File: src/rtl/psum_accumulator.sv
// Pipelined partial-sum accumulator: reduces CH lanes per beat, then folds the
// beat sum into an ACC_W accumulator (plain add or shift-and-add) per framed group.
module psum_accumulator #(
  parameter int CH     = 4,
  parameter int IN_W   = 4,
  parameter int ACC_W  = 16,
  parameter int SIGNED = 0,
  parameter int SAT    = 0
) (
  input  logic                 clk,
  input  logic                 rst_n,
  input  logic                 in_valid,
  input  logic [CH*IN_W-1:0]   in_data,
  input  logic                 in_first,
  input  logic                 in_last,
  input  logic                 shift_en,
  output logic                 out_valid,
  output logic [ACC_W-1:0]     out_data,
  output logic                 out_ovf
);

  localparam int SUM_W = IN_W + $clog2(CH);
  // Two guard bits hold acc<<1 plus a beat sum exactly, so overflow is detectable.
  localparam int EXT_W = ACC_W + 2;

  typedef enum logic {IDLE, ACCUM} state_t;

  function automatic logic signed [SUM_W-1:0] ext_lane(input logic [IN_W-1:0] v);
    logic pad;
    pad = (SIGNED != 0) & v[IN_W-1];
    return {{(SUM_W-IN_W){pad}}, v};
  endfunction

  function automatic logic signed [EXT_W-1:0] ext_sum(input logic signed [SUM_W-1:0] v);
    logic pad;
    pad = (SIGNED != 0) & v[SUM_W-1];
    return {{(EXT_W-SUM_W){pad}}, v};
  endfunction

  function automatic logic signed [EXT_W-1:0] ext_acc(input logic [ACC_W-1:0] v);
    logic pad;
    pad = (SIGNED != 0) & v[ACC_W-1];
    return {{2{pad}}, v};
  endfunction

  function automatic logic ovf_check(input logic signed [EXT_W-1:0] v);
    logic [2:0] top;
    top = v[EXT_W-1:ACC_W-1];
    if (SIGNED != 0) return !((&top) || !(|top));
    else             return |v[EXT_W-1:ACC_W];
  endfunction

  function automatic logic [ACC_W-1:0] saturate(input logic neg);
    if (SIGNED != 0)
      return neg ? {1'b1, {(ACC_W-1){1'b0}}} : {1'b0, {(ACC_W-1){1'b1}}};
    else
      return {ACC_W{1'b1}};
  endfunction

  logic signed [SUM_W-1:0] lane_sum;
  logic signed [SUM_W-1:0] sum_p1;
  logic                    vld_p1, first_p1, last_p1, shift_p1;
  logic [ACC_W-1:0]        acc_p2;
  logic                    ovf_p2;
  state_t                  state;

  logic                    new_group;
  logic signed [EXT_W-1:0] base, exact;
  logic                    ovf_now;
  logic [ACC_W-1:0]        acc_nxt;
  logic                    ovf_nxt;

  always_comb begin
    lane_sum = '0;
    for (int i = 0; i < CH; i++)
      lane_sum = lane_sum + ext_lane(in_data[i*IN_W +: IN_W]);
  end

  always_comb begin
    new_group = first_p1 || (state == IDLE);
    if (new_group)     base = '0;
    else if (shift_p1) base = ext_acc(acc_p2) <<< 1;
    else               base = ext_acc(acc_p2);
    exact   = base + ext_sum(sum_p1);
    ovf_now = ovf_check(exact);
    acc_nxt = ((SAT != 0) && ovf_now) ? saturate(exact[EXT_W-1]) : exact[ACC_W-1:0];
    ovf_nxt = ovf_now | (ovf_p2 & !new_group);
  end

  always_ff @(posedge clk) begin
    if (!rst_n) begin
      vld_p1    <= 1'b0;
      sum_p1    <= '0;
      first_p1  <= 1'b0;
      last_p1   <= 1'b0;
      shift_p1  <= 1'b0;
      acc_p2    <= '0;
      ovf_p2    <= 1'b0;
      state     <= IDLE;
      out_valid <= 1'b0;
      out_data  <= '0;
      out_ovf   <= 1'b0;
    end else begin
      // stage 1: lane reduction
      vld_p1 <= in_valid;
      if (in_valid) begin
        sum_p1   <= lane_sum;
        first_p1 <= in_first;
        last_p1  <= in_last;
        shift_p1 <= shift_en;
      end
      // stage 2: accumulate and publish
      out_valid <= 1'b0;
      if (vld_p1) begin
        acc_p2 <= acc_nxt;
        ovf_p2 <= ovf_nxt;
        state  <= last_p1 ? IDLE : ACCUM;
        if (last_p1) begin
          out_valid <= 1'b1;
          out_data  <= acc_nxt;
          out_ovf   <= ovf_nxt;
        end
      end
    end
  end

endmodule

File: config.mk
export PLATFORM = ihp-sg13g2
export DESIGN_NAME = psum_accumulator
export DESIGN_NICKNAME = d
export VERILOG_FILES = /design/src/rtl/psum_accumulator.sv
export SDC_FILE = /design/constraint.sdc
export NUM_CORES = 1
export LEC_CHECK = 0
export ABC_AREA = 1
export BUFFER_PORTS_ARGS = -buffer_cell sg13g2_buf_2
export CAP_MARGIN = 20
export CORE_MARGIN = 20
export CORE_UTILIZATION = 40
export CTS_CLUSTER_DIAMETER = 100
export DETAILED_ROUTE_END_ITERATION = 6
export PLACE_DENSITY = 0.7
export SLEW_MARGIN = 0
export SYNTH_ARGS = -nofsm -noshare
export SYNTH_HDL_FRONTEND = slang
export SYNTH_SLANG_ARGS = --single-unit
File: constraint.sdc
create_clock -name clk -period 1.7 [get_ports clk]
set_clock_uncertainty 0.1 [all_clocks]
set_input_delay 0.17 -clock clk [delete_from_list [all_inputs] [get_ports clk]]
set_output_delay 0.17 -clock clk [all_outputs]
set_load 0.03 [all_outputs]
==> impl_metrics.csv, run 1 <==
group,metric,value,unit
cells_and_area,n_antenna_cell,0,
floorplanning,fp.dieH,153,µm
floorplanning,tap-cell-count,0,
drt,first_pass_iters,4,
power_and_ir_drop,power_frac_seq,0.674,
cells_and_area,final_area,6160,µm²
clocking,numCtsBuffers,9,
power_and_ir_drop,p_clk_frac,0.187,
timing,fmax,588,MHz
timing,grt_setup_unrepaired,"true",
drt,ant_nets,0,
drt,dr_wl_metal3,4100,µm
drt,wl_metal4,223,µm
setup_path,regToRegStartpoint,"state$_SDFFE_PN0P_",
setup_path,start_kind,"flop",
drt,drt-metal2-wl,4380,µm
power_and_ir_drop,p_int,1.86,mW
clocking,htreeDepth,3,
grt,grt_usage,0.0511,
timing,final_hold_viol_count,0,
clocking,clkSlewWorstSetupHoldPaths,0.04,ns
grt,metal2_usage,0.123,
drt,wl,8700,µm
power_and_ir_drop,pwr-share-comb,0.139,
run,maxCapViolCount,0,
setup_path,path_class,"flop to flop",
cells_and_area,drive_gt1_frac,0.170,
synth,synth_commonest_cells,"nand2_1, o21ai_1, dfrbpq_1, a21oi_1, inv_1",
cells_and_area,layout.nets,509,
synth,yosys_warnings,1,
grt,first_global_vias,2419,
grt,grt_max_degree,9,
synth,synthDistinctLibCells,29,
drt,drc,0,
place,routabilityCongestion,0.524,
grt,overflow,0,
setup_path,startpoint,"state$_SDFFE_PN0P_",
drt,drt-initial-drc-count,112,
floorplanning,num_io_pins,40,
power_and_ir_drop,vdd_drop_max,8.88,mV
worst_hold_path,hp-start,"in_valid",
cells_and_area,post-route-util,0.500,
setup_path,worst_ep_required_time,1.71,ns
place,dp_hpwl,6950,µm
clocking,tritoncts,"built",
setup_path,end_kind,"flop",
timing,slew_violations,0,
power_and_ir_drop,switching_share,0.192,
place,post_dp_cell_area,5840,µm²
grt,grt_antenna_before_repair,0,
timing,tightest_slew,0.272,ns
synth,synth.most_common_cell,"nand2_1",
floorplanning,core-area,12300,µm²
clocking,cts_sinks,46,
timing,setup_violations,0,
grt,gr-max-usage-layer,"Metal2",
timing,drv_fanout,0,
cells_and_area,syn_to_final_growth,21.4,%
setup_path,critPathMaxFanout,6,
grt,grt_util_metal3,0.0862,
power_and_ir_drop,cellPowerDensity,374,nW/µm²
floorplanning,start_util,0.412,
grt,grt_pass1_wl,13900,µm
setup_path,r2r_slack,0.0001,ns
drt,wl_per_cell,17.9,µm
drt,via_per_inst,5.16,
clocking,cts_root_buffer,"buf_4",
drt,vias,2515,
clocking,clockBufferDepth,2,
power_and_ir_drop,p_leak,405,nW
floorplanning,core.rowCount,29,
timing,slew_headroom,0.892,
place,io_buffers,39,
synth,ys_top_cells_by_area,"dfrbpq_1, o21ai_1, nand2_1",
synth,synthCells,360,
synth,syn_area_per_cell,14.1,µm²
synth,ys_seq_elements,46,
synth,synthFlopType,"dfrbpq_1",
clocking,clk_latency,0.24,ns
synth,synth_area,5070,µm²
worst_hold_path,min-delay-path-class,"input pin to flop",
floorplanning,fp.dieW,153,µm
synth,yosysSeqAreaShare,0.444,
synth,yosys.area.top_type,"dfrbpq_1",
setup_path,arrival,1.71,ns
timing,final.period_utilization,1.00,
run_status,status,"completed",
synth,synth_top_area_share,0.444,
power_and_ir_drop,p_switching,0.443,mW
timing,min_period,1.70,ns
grt,use_metal4,0,
floorplanning,die_area,23300,µm²
-- flip-flops by register name, summed over array words and instances, names as in the netlist --
register / count
acc_p2: 16
first_p1: 1
last_p1: 1
out_data: 16
out_ovf: 1
out_valid: 1
ovf_p2: 1
shift_p1: 1
state: 1
sum_p1: 6
vld_p1: 1
-- kinds of logic (layout without fill, tap and decap cells) --
group,count (synthesis),in the layout,share of synthesized area
other,1,46,0.00143
xor gates and xnor gates,26,26,0.0744
buffers and inverters,47,129,0.0701
and+or+nand+nor,139,139,0.229
AOI/OAI and AO/OA,101,101,0.181
DFF,46,46,0.444
-- power groups by stage --
stage,clock network [mW],logic (mW),registers (mW)
after floorplan,0,0.236,1.57
after global placement,0,0.299,1.57
after detailed placement,0,0.306,1.57
after CTS,0.452,0.308,1.55
after global routing,0.489,0.359,1.56
final,0.431,0.320,1.55
-- critical path, stage by stage, from the launching register on --
cell	delay, ns
dfrbpq_2	0.22
inv_4	0.03
nor2_2	0.11
nand3_1	0.16
xnor2_1	0.16
nor2_2	0.08
nand3_1	0.10
nand2_2	0.05
nand2_2	0.05
nand2_2	0.04
nand2_2	0.08
nor2b_2	0.13
nand2_2	0.09
nand2b_2	0.04
nand2_2	0.06
o21ai_1	0.08
-- layout by cell type, fill, tap and decap left out, types with 4 or more instances in the layout --
master    instances
xnor2_1          17
buf_4            11
and2_1            4
o21ai_1          56
nor3_1            5
nor2_2            5
nand3_1          12
buf_2            42
tiehi            46
nand2b_1         13
nor2_1           16
a21oi_1          42
nand2_1          60
nand2_2          11
dfrbpq_1         44
inv_1            32
buf_1            39
xor2_1            9
-- per-stage QoR --
step | power (mW) | setup TNS, ns | setup slack (ns) | instances | hold WS (ns)
6_report | 2.31 | 0 | 0.000121 | 487 | 0.0263
4_1_cts | 2.31 | 0 | 0.0104 | 474 | 0.0151
5_1_grt | 2.40 | -1.28 | -0.114 | 487 | 0.0159
3_3_place_gp | 1.87 | 0 | 0.0296 | 460 | 0.179
3_5_place_dp | 1.88 | -0.0744 | -0.0182 | 460 | 0.180
2_1_floorplan | 1.80 | 0 | 0.0852 | 405 | 0.174
-- final timing paths --
path,to,depth (start not counted)
setup / recovery,out_data[14]$_SDFFE_PN0P_,15
setup reg to reg,out_data[14]$_SDFFE_PN0P_,15
hold / removal,vld_p1$_SDFF_PN0_,3
hold reg to reg,out_data[12]$_SDFFE_PN0P_,2
-- repair_timing --
action / 4_1_cts / 5_1_grt
setup endpoints to repair: 9 / 20
pin swaps: 1 / 6
endpoints found under the hold margin: 1 / 0
gates cloned: 0 / 0
setup buffers: 2 / 13
resized for setup: 1 / 12
hold buffers: 1 / 0
-- area by class of cell --
type / count / area (µm²)
fillers: 768 / 6160
multi-input cells: 266 / 2490
flip-flops and latches: 46 / 2260
repair buffers: 85 / 733
tie cells: 46 / 334
inverters: 33 / 200
clock buffers: 9 / 131
clock inverters: 2 / 10.9
-- metal layers --
| layer | part of all wire | up-vias |
|---|---|---|
| Metal1 | - | 1414 |
| Metal2 | 0.50 | 1059 |
| Metal3 | 0.47 | 42 |
| Metal4 | 0.026 | 0 |
| Metal5 | 0 | - |
Note: power is estimated with default switching activity, not from simulation.
==> run 2: changes to the inputs <==
Settings changed: CORE_UTILIZATION 40 to 25, PLACE_DENSITY 0.7 to 0.5.
==> impl_metrics.csv, run 2 (synthesis gave the netlist of run 1 again) <==
group,metric,value,unit
run_status,status,"completed",
floorplanning,fp.dieW,182,µm
cells_and_area,post-route-util,0.326,
setup_path,cpMostUsedCell,"nand2_2",
floorplanning,fp.dieH,182,µm
grt,overflow,0,
power_and_ir_drop,cellPowerDensity,406,nW/µm²
grt,grt_max_degree,9,
timing,tightest_slew,0.188,ns
drt,first_pass_iters,4,
timing,slew_headroom,0.925,
cells_and_area,drive_gt1_frac,0.179,
timing,setup_violations,0,
setup_path,end_kind,"flop",
setup_path,cp_slowest_stage_delay,0.21,ns
timing,min_period,1.65,ns
floorplanning,die_area,33300,µm²
clocking,clkSlewWorstSetupHoldPaths,0.03,ns
drt,drc,0,
drt,ant_nets,0,
drt,drt-initial-drc-count,68,
floorplanning,num_io_pins,40,
timing,drv_fanout,0,
floorplanning,tap-cell-count,0,
cells_and_area,final_cell_mix,"nand2_1, o21ai_1, buf_1",
setup_path,arrival,1.61,ns
run,maxCapViolCount,0,
setup_path,start_kind,"flop",
drt,via_per_inst,5.03,
power_and_ir_drop,p_leak,830,nW
drt,vias,2497,
place,routabilityCongestion,0.504,
setup_path,path_class,"flop to flop",
clocking,numCtsBuffers,9,
timing,slew_violations,0,
power_and_ir_drop,finalPower,2.56,mW
cells_and_area,layout_commonest_cell,"nand2_1",
power_and_ir_drop,vdd_drop_max,2.69,mV
clocking,htreeDepth,3,
clocking,tritoncts,"built",
place,dp_hpwl,7670,µm
drt,wl,9620,µm
floorplanning,start_util,0.262,
grt,grt_pass1_wl,15200,µm
setup_path,worst_ep_required_time,1.65,ns
timing,finalWorstSetupSlack,0.0451,ns
timing,final_hold_viol_count,0,
grt,grt_antenna_before_repair,0,
cells_and_area,reg.largest.list,"acc_p2: 16 flops, out_data: 16 flops, sum_p1: 6 flops",
clocking,cts_root_buffer,"buf_8",
drt,wl_per_cell,19.4,µm
clocking,clk_latency,0.17,ns
cells_and_area,layout.nets,518,
cells_and_area,n_antenna_cell,0,
timing,hold_ws,0.0708,ns
clocking,postCtsHoldBufs,0,
setup_path,worstPathCellList,"buf_2, nand2_2, nor3_2, nand3_1, nand2_2, nand3_1, nand2_2, nand2_2, nand2_2, nand2_2, nor2b_2, buf_1, xnor2_1, a21oi_1",
place,io_buffers,39,
grt,first_global_vias,2588,
timing,grt_setup_unrepaired,"true",
floorplanning,core.rowCount,36,
timing,final.period_utilization,0.973,
clocking,clockBufferDepth,2,
setup_path,cpMaxStageDelayCell,"dfrbpq_2",
floorplanning,core-area,19300,µm²
grt,grt_usage,0.0394,
worst_hold_path,min-delay-path-class,"input pin to flop",
place,dp_slack,-0.108,ns
setup_path,critPathMaxFanout,5,
clocking,cts_sinks,46,
setup_path,cpLargestDelayFamily,"simple AND/OR/NAND/NOR gates",
timing,fmax,604,MHz
setup_path,cp_num_buf_inv,2,
cells_and_area,syn_to_final_growth,24.2,%
run 2: cell count changes in the layout (fill, tap and decap cells not counted), moves of 3 or more:
cell     before  now
buf_8         1    9
a21oi_2       2    5
a21oi_1      42   39
buf_2        42   45
buf_4        11    2
buf_1        39   47
run 2: metrics by stage:
step	cells	cell area (µm²)	TNS, ns
6_report	496	6300	0
5_1_grt	496	6300	-0.713
4_1_cts	481	6130	0
3_5_place_dp	467	5880	-1.15
3_3_place_gp	467	5880	-1.02
2_1_floorplan	405	5400	0
run 2: cell type report:
class | count | area [µm²]
fill | 1347 | 13000
clock inverter | 2 | 10.9
clock buffer | 9 | 212
multi-input combinational | 266 | 2510
inverter | 33 | 203
tie | 46 | 334
timing repair buffer | 94 | 778
sequential | 46 | 2260
run 2: path summary, 6_finish.rpt:
kind	endpoint	from	slack, ns	depth (start not counted)
worst max-delay path	acc_p2[11]$_SDFFE_PN0P_	state$_SDFFE_PN0P_	0.05	14
worst min-delay path	last_p1$_SDFFE_PN0P_	in_last	0.07	3
worst max register to register	acc_p2[11]$_SDFFE_PN0P_	state$_SDFFE_PN0P_	0.05	14
worst min register to register	out_data[8]$_SDFFE_PN0P_	out_data[8]$_SDFFE_PN0P_	0.19	2
run 2: worst reg2reg max path: stages (launching register included):
cell	delay (ns)
dfrbpq_2	0.21
buf_2	0.09
nand2_2	0.09
nor3_2	0.12
nand3_1	0.17
nand2_2	0.06
nand3_1	0.09
nand2_2	0.06
nand2_2	0.05
nand2_2	0.04
nand2_2	0.07
nor2b_2	0.11
buf_1	0.11
xnor2_1	0.11
a21oi_1	0.08
run 2: where the power goes:
group / internal (mW) / switching [mW]
Combinational: 0.135 / 0.189
Clock: 0.393 / 0.281
Sequential: 1.53 / 0.0278
run 2: per-layer routing:
metal   global-route usage  wire, µm  part of all wire
Metal4                   0        76            0.0079
Metal5                   0         0                 0
Metal3              0.0647      4150              0.43
Metal2              0.0966      5400              0.56
run 2: what timing repair did:
action | CTS | global route
pin swaps | 4 | 11
setup endpoints to repair | 18 | 22
setup buffers | 3 | 16
resized for setup | 4 | 15
